[src/rtl/div_n_bit_seq_pkg.sv]
// Purpose: shared types and constants for the sequential restoring divider.
// Latency: n/a (declarations only).
// Backpressure: n/a.
package div_n_bit_seq_pkg;

  // Default operand width; legal range is 2..64.
  localparam int DEFAULT_WORD_SIZE = 32;

  // Divider control states.
  typedef enum logic [1:0] {
    IDLE = 2'd0,
    CALC = 2'd1,
    DONE = 2'd2
  } div_state_t;

  // Iteration counter width: clog2(word_size), never narrower than one bit.
  function automatic int cnt_width(input int ws);
    return (ws < 2) ? 1 : $clog2(ws);
  endfunction

endpackage

[src/rtl/div_trial_sub.sv]
// Purpose: (word_size+1)-bit ripple borrow subtractor, a - b computed as a + ~b + 1.
// Latency: combinational.
// Backpressure: none.
module div_trial_sub
  import div_n_bit_seq_pkg::*;
#(
  parameter int width = DEFAULT_WORD_SIZE + 1
) (
  input  logic [width-1:0] a,
  input  logic [width-1:0] b,
  output logic [width-1:0] diff,
  output logic             borrow
);

  logic [width:0] carry;

  // Ripple adder chain with the subtrahend inverted and carry-in forced to 1;
  // a missing carry-out means a < b, i.e. a borrow.
  always_comb begin
    carry    = '0;
    diff     = '0;
    carry[0] = 1'b1;
    for (int i = 0; i < width; i++) begin
      diff[i]      = a[i] ^ ~b[i] ^ carry[i];
      carry[i + 1] = (a[i] & ~b[i]) | (carry[i] & (a[i] ^ ~b[i]));
    end
    borrow = ~carry[width];
  end

endmodule

[src/rtl/div_n_bit_seq.sv]
// Purpose: sequential unsigned restoring divider, one quotient bit per clock.
// Latency: done word_size+1 cycles after an accepted start (1 cycle for a zero divisor).
// Backpressure: start is only sampled in IDLE; requests while busy are dropped, not queued.
module div_n_bit_seq
  import div_n_bit_seq_pkg::*;
#(
  parameter int word_size = DEFAULT_WORD_SIZE
) (
  input  logic                 clk,
  input  logic                 rst,
  input  logic                 start,
  input  logic [word_size-1:0] R2,
  input  logic [word_size-1:0] R3,
  output logic                 busy,
  output logic                 done,
  output logic [word_size-1:0] DIV_out,
  output logic [word_size-1:0] REM_out,
  output logic                 div_by_zero
);

  localparam int            CW       = cnt_width(word_size);
  localparam logic [CW-1:0] LAST_CNT = CW'(word_size - 1);

  div_state_t state, state_nxt;

  logic [word_size-1:0] divisor;
  logic [word_size-1:0] quo;
  // The partial remainder is always below the divisor between steps, so it
  // fits in word_size bits; only the shifted trial value needs the extra bit.
  logic [word_size-1:0] rem;
  logic [CW-1:0]        cnt;

  logic [word_size:0]   rem_shift;
  logic [word_size:0]   trial;
  logic                 borrow;
  logic [word_size-1:0] rem_nxt;
  logic [word_size-1:0] quo_nxt;
  logic                 unused_trial_msb;

  // One restoring step: shift {rem, quo} left, try rem - divisor.
  assign rem_shift = {rem, quo[word_size-1]};

  div_trial_sub #(
    .width (word_size + 1)
  ) u_trial_sub (
    .a      (rem_shift),
    .b      ({1'b0, divisor}),
    .diff   (trial),
    .borrow (borrow)
  );

  // Restore on borrow, otherwise keep the difference and record a 1 bit.
  assign rem_nxt = borrow ? rem_shift[word_size-1:0] : trial[word_size-1:0];
  assign quo_nxt = {quo[word_size-2:0], ~borrow};

  // A successful trial is always below the divisor, so its top bit is zero.
  assign unused_trial_msb = trial[word_size];

  assign busy = (state != IDLE);
  assign done = (state == DONE);

  // State register.
  always_ff @(posedge clk) begin
    if (rst) begin
      state <= IDLE;
    end else begin
      state <= state_nxt;
    end
  end

  // Next-state decode: zero divisor skips straight to DONE; DONE always returns to IDLE.
  always_comb begin
    state_nxt = state;
    case (state)
      IDLE: begin
        if (start) begin
          state_nxt = (R3 == '0) ? DONE : CALC;
        end
      end
      CALC: begin
        if (cnt == LAST_CNT) begin
          state_nxt = DONE;
        end
      end
      DONE:    state_nxt = IDLE;
      default: state_nxt = IDLE;
    endcase
  end

  // Datapath: operand capture, iteration, and result latch; results hold until the next latch.
  always_ff @(posedge clk) begin
    if (rst) begin
      divisor     <= '0;
      quo         <= '0;
      rem         <= '0;
      cnt         <= '0;
      DIV_out     <= '0;
      REM_out     <= '0;
      div_by_zero <= 1'b0;
    end else begin
      case (state)
        IDLE: begin
          if (start) begin
            if (R3 == '0) begin
              DIV_out     <= '1;
              REM_out     <= R2;
              div_by_zero <= 1'b1;
            end else begin
              divisor <= R3;
              quo     <= R2;
              rem     <= '0;
              cnt     <= '0;
            end
          end
        end
        CALC: begin
          rem <= rem_nxt;
          quo <= quo_nxt;
          cnt <= cnt + 1'b1;
          if (cnt == LAST_CNT) begin
            DIV_out     <= quo_nxt;
            REM_out     <= rem_nxt;
            div_by_zero <= 1'b0;
          end
        end
        default: begin
        end
      endcase
    end
  end

endmodule

[config.mk]
export PLATFORM = ihp-sg13g2
export DESIGN_NAME = div_n_bit_seq
export DESIGN_NICKNAME = d
export VERILOG_FILES = /design/src/rtl/div_n_bit_seq_pkg.sv /design/src/rtl/div_trial_sub.sv /design/src/rtl/div_n_bit_seq.sv
export SDC_FILE = /design/constraint.sdc
export NUM_CORES = 1
export LEC_CHECK = 0
export ABC_AREA = 1
export BUFFER_PORTS_ARGS = -buffer_cell sg13g2_buf_2
export CAP_MARGIN = 25
export CELL_PAD_IN_SITES_DETAIL_PLACEMENT = 1
export CELL_PAD_IN_SITES_GLOBAL_PLACEMENT = 1
export CORE_ASPECT_RATIO = 0.6
export CORE_UTILIZATION = 41
export CTS_CLUSTER_SIZE = 8
export DETAILED_ROUTE_END_ITERATION = 8
export PLACE_DENSITY_LB_ADDON = 0.3
export SETUP_SLACK_MARGIN = 0.2
export SLEW_MARGIN = 20
export SYNTH_ARGS = -nofsm -noshare
export SYNTH_HDL_FRONTEND = slang
export SYNTH_SLANG_ARGS = --single-unit
[constraint.sdc]
create_clock -name clk -period 3.4 [get_ports clk]
set_input_delay 0.68 -clock clk [delete_from_list [all_inputs] [get_ports clk]]
set_output_delay 0.68 -clock clk [all_outputs]
set_load 0.02 [all_outputs]
==> results.md, run 1 <==
- Power Density: 267 nW/µm²
- Clock Latency Late Sink: 380 ps
- WS Path Type: register to register
- Synth Area per Inst: 15.4 µm²
- Area Growth Syn to Fin: 32.8%
- Die span in y: 190 µm
- Die ar.: 55500 µm²
- WP buf/inv: 40
- Count leader, synth: dfrbpq_1
- Initial Utilization: 42.0%
- Synth warnings: 1
- Post-synthesis sequential area ratio: 50.4%
- RSZ-0062 raised after global routing: yes
- Leakage: 1050 nW
- Number of max-slew violations in the final report: 0
- Max incr delay on CP: 180 ps
- Clock Skew: 10.1 ps
- CP delay by family, top: buffers and inverters
- First-pass GRT wire length: 60600 µm
- CP startpoint kind: register
- Hold_buf cts: 0
- Peak Freq: 226 MHz
- Row count: 40
- TritonCTS clock tree: done
- WP data required: 3650 ps
- Crit path top cell by count: buf_1
- CP endpoint kind: register
- Vias in the first global route: 8885
- Final WL: 41100 µm
- Share of layout cells above drive strength 1: 21.6%
- HPWL after detailed placement: 31300 µm
- Max_cap viols: 0
- Largest net degree at the start of global routing: 17
- # DRC: 0
- Unique masters post-synth: 23
- Remaining global-route overflow: 0
- Worst VDD drop: 4.58 mV
- Slowest CP cell: o21ai_1
- CTS clk-pin slew, worst paths: 30 ps
- Maximum clock path buffer count: 3
- Root Driver: buf_8
- Status: finished, violations left
- Final ANT Viol Nets: 0
- Netlist Area Pre-Place: 16300 µm²
- GRT Total Usage: 9.32%
- Ys flop type: dfrbpq_1
- Slew headroom: 79.2%
- Layout Cells excl Fill: 1568
- Core area: 38900 µm²
- Crit Path Max Fanout: 3
- Worst setup margin: -1020 ps
- Vias: 8294
- Top-Level Pins: 134
- DR pass1 iterations: 4
- Diodes inserted: 0
- Clk sinks: 168
- Tapcell count: 0
- Max-fanout violation count: 1
- Hold Path Class: register to register
- Placed cells: 1454
- Synth area leaders: dfrbpq_1 (50%), o21ai_1 (9.2%), nand2_2 (6.0%), a21oi_1 (5.8%), xnor2_1 (5.3%)
- 1st-iter DRT viols: 369
- Area leader, netlist: dfrbpq_1
- Top-area cell type share of the netlist area: 50.4%
- Final net count: 1629
- H-Tree Depth: 5
- Endpoints failing setup: 66
- Gpl congestion: 0.513
- Die W: 293 µm
- DR WL/cell: 26.2 µm
- Commonest cells in the netlist: dfrbpq_1 (168), o21ai_1 (165), nor2_1 (107)
- Initial antenna violation count: 0
- Synthesis-stage register bit count: 168
- Slew at the pin with the worst max-slew slack: 522 ps
- Count of final hold-check violations: 0
- Cells after Synth: 1058
- Cts bufs inserted: 49
- Period utilisation layout: 130%
- Post-route minimum period: 4420 ps
- Via/cell ratio: 5.29
- Port Buffer Count: 133
- Failing checks: fanout limit, setup timing
- Worst Path Arrival: 4670 ps
- Hold Slack: 294 ps
## sequential cells by signal (all words and copies together), names as in the netlist
name / cells
DIV_out: 32
REM_out: 32
cnt: 5
div_by_zero: 1
divisor: 32
quo: 32
rem: 32
state: 2
## tightest hold or removal path, cell delays in order (launching register included)
cell and delay, ps:
dfrbpq_1 170, nand3_1 40, o21ai_1 40
## stage by stage
| step | setup TNS [ps] | cell area (µm²) | util [%] | setup WS, ps | power (mW) |
|---|---|---|---|---|---|
| CTS | -37200 | 21100 | 54.2 | -628 | 5.74 |
| global route | -66660 | 21700 | 55.7 | -1330 | 5.98 |
| finish | -41910 | 21700 | 55.7 | -1020 | 5.78 |
| floorplan | -16920 | 17600 | - | -277 | 3.37 |
| global placement | -20070 | 19500 | 50.1 | -371 | 3.64 |
| detailed placement | -35510 | 19500 | 50.1 | -611 | 3.66 |
## final timing paths
kind                             startpoint           to  slack (ps)  cells after the start
worst min-delay path            DIV_out[13]  DIV_out[13]         290                      2
worst min register to register  DIV_out[13]  DIV_out[13]         290                      2
worst max register to register   divisor[1]       rem[8]       -1020                     58
worst max-delay path             divisor[1]       rem[8]       -1020                     58
## routing by layer
metal | GRT usage [%] | wire (µm) | up-vias
Metal1 | - | - | 4451
Metal2 | 23.1 | 23100 | 3763
Metal3 | 15.0 | 17700 | 80
Metal4 | 0 | 397 | 0
Metal5 | 0 | 0 | -
## kinds of logic (layout without fill, tap and decap cells)
family          count (synthesis)  after routing  share of synthesized area (%)
other cells                     1            168                         0.0445
xor+xnor                       61             61                           5.42
buf+inv                       114            457                           4.96
compound gates                273            273                           15.3
simple gates                  441            441                           23.9
flops                         168            168                           50.4
## cell usage in the layout (no fill, tap or decap)
| cell type | count |
|---|---|
| nand4_1 | 2 |
| xor2_1 | 1 |
| dfrbpq_2 | 2 |
| a22oi_1 | 2 |
| nor3_1 | 4 |
| o21ai_1 | 165 |
| a21oi_2 | 1 |
| nand2_2 | 90 |
| buf_1 | 194 |
| a21oi_1 | 103 |
| nor2_2 | 35 |
| inv_1 | 54 |
| buf_4 | 5 |
| a221oi_1 | 2 |
| buf_8 | 39 |
| nor2b_2 | 2 |
| dfrbpq_1 | 166 |
| xnor2_1 | 60 |
| inv_2 | 2 |
| buf_2 | 143 |
| tiehi | 168 |
| nand2_1 | 80 |
| buf_16 | 20 |
| nor2b_1 | 88 |
| nor2_1 | 103 |
| nand3_1 | 29 |
| nor4_1 | 8 |
## power breakdown
| group | internal [mW] | switching, mW |
|---|---|---|
| registers | 2.89 | 0.0693 |
| clock network | 1.40 | 0.677 |
| logic | 0.280 | 0.455 |
| total | 4.57 | 1.20 |
## what timing repair did
item	CTS	global route
pin swaps	5	22
setup endpoints to repair	66	66
gates resized for setup	4	22
endpoints found under the hold margin	0	0
setup buffers	2	55
## area by class of cell
class | instances | area (µm²)
fillers | 2693 | 17200
flip-flops and latches | 168 | 8230
multi-input cells | 775 | 7300
repair buffers | 352 | 3100
clock buffers | 49 | 1500
tie cells | 168 | 1220
inverters | 48 | 265
clock inverters | 8 | 43.5
(Power assumes the default switching activity.)
==> inputs of run 2 (changes only) <==
- RECOVER_POWER: default -> 50
==> results.md, run 2 (synthesized netlist as in run 1, its figures left out) <==
- WP buf/inv: 40 (unchanged)
- Most frequent cells in the layout: buf_1 (263), tiehi (168), dfrbpq_1 (166), o21ai_1 (165)
- CP delay by family, top: buffers and inverters
- Metal3 wire length: 17600 µm (-0.49%)
- Clock Latency Late Sink: 380 ps (about the same)
- Leakage: 1050 nW (about the same)
- Layout Cells excl Fill: 1568 (unchanged)
- Remaining global-route overflow: 0 (unchanged)
- Die span in y: 190 µm (unchanged)
- Crit path top cell by count: buf_1
- Post-route minimum period: 4410 ps (-1.95 ps)
- Critical path depth: 58 (unchanged)
- Count of final hold-check violations: 0 (unchanged)
- Endpoints failing setup: 66 (unchanged)
- Worst R2R Start: divisor[1]
- Top-Level Pins: 134 (unchanged)
- First-pass GRT wire length: 60600 µm (unchanged)
- WS Path Type: register to register
- Root Driver: buf_8
- Row count: 40 (unchanged)
- CTS clk-pin slew, worst paths: 30 ps (about the same)
- HPWL after detailed placement: 31300 µm (unchanged)
- 1st-iter DRT viols: 375 (+1.6%)
- Metal4 WL: 510 µm (+28%)
- Slew headroom: 78.3% (-0.88 points)
- Setup crit start: divisor[1]
- Switching portion of total power: 20.8% (about the same)
- H-Tree Depth: 5 (unchanged)
- Via/cell ratio: 5.28 (-0.16%)
- CP endpoint kind: register
- RSZ-0062 raised after global routing: yes
- Max_cap viols: 0 (unchanged)
- Final instance area: 21500 µm² (-0.58%)
- Vias in the first global route: 8885 (unchanged)
- Initial antenna violation count: 0 (unchanged)
- Final net count: 1629 (unchanged)
- Commonest non-fill, non-tap cell in the layout: buf_1
- Peak Freq: 227 MHz (about the same)
- CP startpoint kind: register
- Hold Startpoint: DIV_out[13]
- NetSw: 1.20 mW (-0.37%)
- Core area: 38900 µm² (unchanged)
- Cts bufs inserted: 49 (unchanged)
- Slowest CP cell: dfrbpq_1
- DR pass1 iterations: 4 (unchanged)
- Share of layout cells above drive strength 1: 17.2% (-4.4 points)
- Cell Area, Placed: 19500 µm² (unchanged)
- Vias: 8281 (-0.16%)
- Final ANT Viol Nets: 0 (unchanged)
- Initial Utilization: 42.0% (unchanged)
- Worst Path Arrival: 4670 ps (about the same)
- Utilization after layout: 55.4% (-0.32 points)
- Die W: 293 µm (unchanged)
- Clk sinks: 168 (unchanged)
- Period utilisation layout: 130% (about the same)
- Worst setup margin: -1010 ps (+1.95 ps)
- Largest net degree at the start of global routing: 17 (unchanged)
- Hold Slack: 292 ps (-1.91 ps)
- Internal power: 4.56 mW (-0.36%)
- Number of max-slew violations in the final report: 0 (unchanged)
- Hold Path Class: register to register
- Sequential share of power: 51.4% (about the same)
- Wl on Metal2: 23000 µm (-0.52%)
- Area Growth Syn to Fin: 32.0%
- Tapcell count: 0 (unchanged)
- Crit Path Max Fanout: 3 (unchanged)
- WHS Path Cells: 2 (unchanged)
- DR WL/cell: 26.2 µm (-0.22%)
- Clock Skew: 9.78 ps (-0.277 ps)
- Final WL: 41000 µm (-0.22%)
- Clock group share of total power: 36.1% (about the same)
- GRT Total Usage: 9.32% (unchanged)
- Worst r2r path cells: 58 (unchanged)
- WP data required: 3650 ps (about the same)
- Max incr delay on CP: 170 ps (about the same)
- Max-fanout violation count: 1 (unchanged)
- # DRC: 0 (unchanged)
- Power Density: 267 nW/µm² (+0.21%)
- Port Buffer Count: 133 (unchanged)
- Status: finished, violations left
- Failing checks: fanout limit, setup timing
- Combinational Power Share: 12.5% (-0.2 points)
- Die ar.: 55500 µm² (unchanged)
- Maximum clock path buffer count: 3 (unchanged)
- Diodes inserted: 0 (unchanged)
- Worst VDD drop: 3.57 mV (-22%)
- Placed cells: 1454 (unchanged)
- Slew at the pin with the worst max-slew slack: 544 ps (+22.1 ps)
- TritonCTS clock tree: done
- Gpl congestion: 0.513 (unchanged)
-- run 2: through the flow --
step	TNS, ps	setup WS [ps]	power [mW]
after floorplan	-16920	-277	3.37
after global placement	-20070	-371	3.64
after detailed placement	-35510	-611	3.66
after CTS	-37200	-628	5.74
after global routing	-66660	-1330	5.96
final	-42690	-1010	5.75
-- run 2: final cells by class --
| class | count | area [µm²] |
|---|---|---|
| fill | 2717 | 17400 |
| sequential | 168 | 8230 |
| multi-input combinational | 775 | 7300 |
| timing repair buffer | 352 | 2980 |
| clock buffer | 49 | 1500 |
| tie | 168 | 1220 |
| inverter | 48 | 265 |
| clock inverter | 8 | 43.5 |
-- run 2: metal layers --
layer	GRT usage, %	vias to the layer above
Metal1	-	4448
Metal2	23.1	3737
Metal3	15.0	94
Metal4	0	2
Metal5	0	-
-- run 2: power groups by stage --
| stage | clock [mW] | combinational, mW | sequential, mW |
|---|---|---|---|
| floorplan | 0 | 0.366 | 3.01 |
| detailed placement | 0 | 0.673 | 2.98 |
| CTS | 2.10 | 0.683 | 2.96 |
| global placement | 0 | 0.654 | 2.98 |
| finish | 2.08 | 0.718 | 2.96 |
| global route | 2.19 | 0.800 | 2.97 |
-- run 2: worst min-delay path: cells and delay by family (launching register included) --
kind | cells | cell delay [ps]
flops | 1 | 170
compound gates | 1 | 40
simple gates | 1 | 40
-- run 2: worst paths after layout --
path | end | slack [ps]
setup / recovery | rem[8] | -1010
hold / removal | DIV_out[13] | 290
hold reg to reg | DIV_out[13] | 290
setup reg to reg | rem[8] | -1010
-- run 2: timing repair --
item | CTS | global route
resized for setup | 4 | 22
setup buffers | 2 | 55
pin swaps | 5 | 22
hold buffers | 0 | 0
endpoints found under the setup margin | 66 | 66
==> inputs of run 3 (changes only) <==
- ABC_AREA: 1 -> 0
- CORE_UTILIZATION: 41 -> 42
==> results.md, run 3 <==
- Period utilisation layout: 84.3% (-46 points)
- TritonCTS clock tree: done
- Worst Path Arrival: 3110 ps (-1560 ps)
- Largest net degree at the start of global routing: 17 (unchanged)
- Slew at the pin with the worst max-slew slack: 524 ps (-20.6 ps)
- Worst VDD drop: 4.43 mV (+24%)
- WS Path Type: register to register
- Clock Skew: 5.99 ps (-3.79 ps)
- CP endpoint kind: register
- Maximum clock path buffer count: 3 (unchanged)
- Count of final hold-check violations: 0 (unchanged)
- Fill cell count: 3119 (+15%)
- Final instance area: 22300 µm² (+3.7%)
- Metal4 WL: 792 µm (+55%)
- Crit Path Max Fanout: 8 (+5)
- Synth Area per Inst: 14.2 µm² (-7.6%)
- Hold Path Class: register to register
- Power Density: 248 nW/µm² (-7.3%)
- Post-CTS Setup Repair Bufs: 0 (-2)
- Commonest cells in the netlist: nand2_1 (210), dfrbpq_1 (168), a21oi_1 (151)
- Port Buffer Count: 133 (unchanged)
- Post-route minimum period: 2870 ps (-1550 ps)
- Ys flop type: dfrbpq_1
- Most frequent cells in the layout: nand2_1 (210), buf_1 (198), dfrbpq_1 (168), tiehi (168), a21oi_1 (151)
- Final net count: 1731 (+6.3%)
- DR pass1 iterations: 5 (+1)
- Top-area cell type share of the netlist area: 44.5% (-5.9 points)
- GRT Total Usage: 9.83% (+0.51 points)
- Root Driver: buf_8
- Vias in the first global route: 10400 (+17%)
- HPWL after detailed placement: 36400 µm (+16%)
- DR WL/cell: 27.1 µm (+3.6%)
- RSZ-0062 raised after global routing: no
- Remaining global-route overflow: 0 (unchanged)
- WP data required: 3640 ps (about the same)
- Share of layout cells above drive strength 1: 8.20% (-9.0 points)
- CTS clk-pin slew, worst paths: 30 ps (about the same)
- H-Tree Depth: 5 (unchanged)
- Die span in y: 197 µm (+4.2%)
- Core area: 42900 µm² (+10%)
- Gpl congestion: 0.537 (+4.6%)
- CP startpoint kind: register
- Final WL: 45300 µm (+10%)
- Post-synthesis sequential area ratio: 44.5% (-5.9 points)
- Initial Utilization: 43.1% (+1.1 points)
- Leakage: 1210 nW (+15%)
- Netlist Area Pre-Place: 18500 µm² (+13%)
- Cell Area, Placed: 20900 µm² (+7.2%)
- First-pass GRT wire length: 70300 µm (+16%)
- Metal3 wire length: 21300 µm (+21%)
- Commonest non-fill, non-tap cell in the layout: nand2_1
- Row count: 42 (+5.0%)
- Cts bufs inserted: 49 (unchanged)
- Slew headroom: 79.1% (+0.82 points)
- Wl on Metal2: 23200 µm (+0.87%)
- Die W: 306 µm (+4.5%)
- Via/cell ratio: 5.74 (+8.7%)
- Failing checks: fanout limit
- Final ANT Viol Nets: 0 (unchanged)
- Count leader, synth: nand2_1
- Clock Latency Late Sink: 380 ps (about the same)
- Unique masters post-synth: 33 (+43%)
- Peak Freq: 349 MHz (+54%)
- Endpoints failing setup: 0 (-100%)
- Setup TNS: 0 ps (+42690 ps)
- Clk sinks: 168 (unchanged)
- Synth warnings: 1 (unchanged)
- Synth area leaders: dfrbpq_1 (45%), nand2_1 (8.2%), a21oi_1 (7.4%), nor2_1 (5.1%), o21ai_1 (4.0%)
- Cells after Synth: 1297 (+23%)
- # DRC: 0 (unchanged)
- 1st-iter DRT viols: 412 (+9.9%)
- Tapcell count: 0 (unchanged)
- Area leader, netlist: dfrbpq_1
- Synthesis-stage register bit count: 168 (unchanged)
- Area Growth Syn to Fin: 20.9%
- Max_cap viols: 0 (unchanged)
- Number of max-slew violations in the final report: 0 (unchanged)
- Top-Level Pins: 134 (unchanged)
- Die ar.: 60400 µm² (+8.9%)
- Status: finished, violations left
- Hold_buf cts: 0 (unchanged)
- Initial antenna violation count: 0 (unchanged)
- Max-fanout violation count: 1 (unchanged)
- Vias: 9583 (+16%)
- Diodes inserted: 0 (unchanged)
- # resized after CTS: 0 (-4)
-- run 3: worst max-delay path, cell delays in order, from the launching register on --
cell and delay [ps]:
dfrbpq_1 260, nor2b_2 140, o21ai_1 140, a221oi_1 330, o21ai_1 160, o21ai_1 170
a221oi_1 130, or2_1 180, a22oi_1 190, a21oi_2 200, buf_1 220, nor4_1 240
mux2_1 230, a221oi_1 120
-- run 3: per-layer routing --
| metal | track usage [%] | part of all wire (%) |
|---|---|---|
| Metal4 | 0.0428 | 1.7 |
| Metal2 | 23.0 | 51 |
| Metal5 | 0 | 0.029 |
| Metal3 | 16.9 | 47 |
-- run 3: per-stage QoR --
stage	power, mW	hold slack (ps)	utilization (%)	std cells	setup WS [ps]
3_5_place_dp	3.46	294	48.8	1613	589
4_1_cts	5.54	302	52.4	1670	551
2_1_floorplan	3.28	287	-	1464	1180
3_3_place_gp	3.44	288	48.8	1613	655
5_1_grt	5.71	321	52.1	1670	263
6_report	5.53	296	52.1	1670	534
-- run 3: logic make-up (layout without fill, tap and decap cells) --
family | Yosys count | count (layout) | share of synthesized area, %
and+or+nand+nor | 636 | 636 | 29.6
AOI/OAI and AO/OA | 277 | 277 | 14.6
DFF | 168 | 168 | 44.5
buffers and inverters | 155 | 361 | 6.24
xor gates and xnor gates | 45 | 45 | 3.53
muxes | 15 | 15 | 1.47
other | 1 | 168 | 0.0393
-- run 3: area by class of cell --
type	instances	area, µm²	share of cell area, %
multi-input combinational	973	9090	40.7
tie	168	1220	5.46
sequential	168	8230	36.8
clock inverter	8	43.5	0.195
clock buffer	49	1500	6.73
timing repair buffer	264	2040	9.11
inverter	40	218	0.975
-- run 3: worst paths after layout --
| check | from | end | slack [ps] | cells past startpoint |
|---|---|---|---|---|
| worst max register to register | rem[0] | REM_out[17] | 530 | 13 |
| worst min register to register | REM_out[15] | REM_out[15] | 300 | 2 |
| worst max-delay path | rem[0] | REM_out[17] | 530 | 13 |
| worst min-delay path | REM_out[15] | REM_out[15] | 300 | 2 |
-- run 3: report_power, final --
part,switching [mW],internal [mW]
clock,0.679,1.40
sequential,0.0474,2.76
combinational,0.409,0.234
total,1.13,4.39
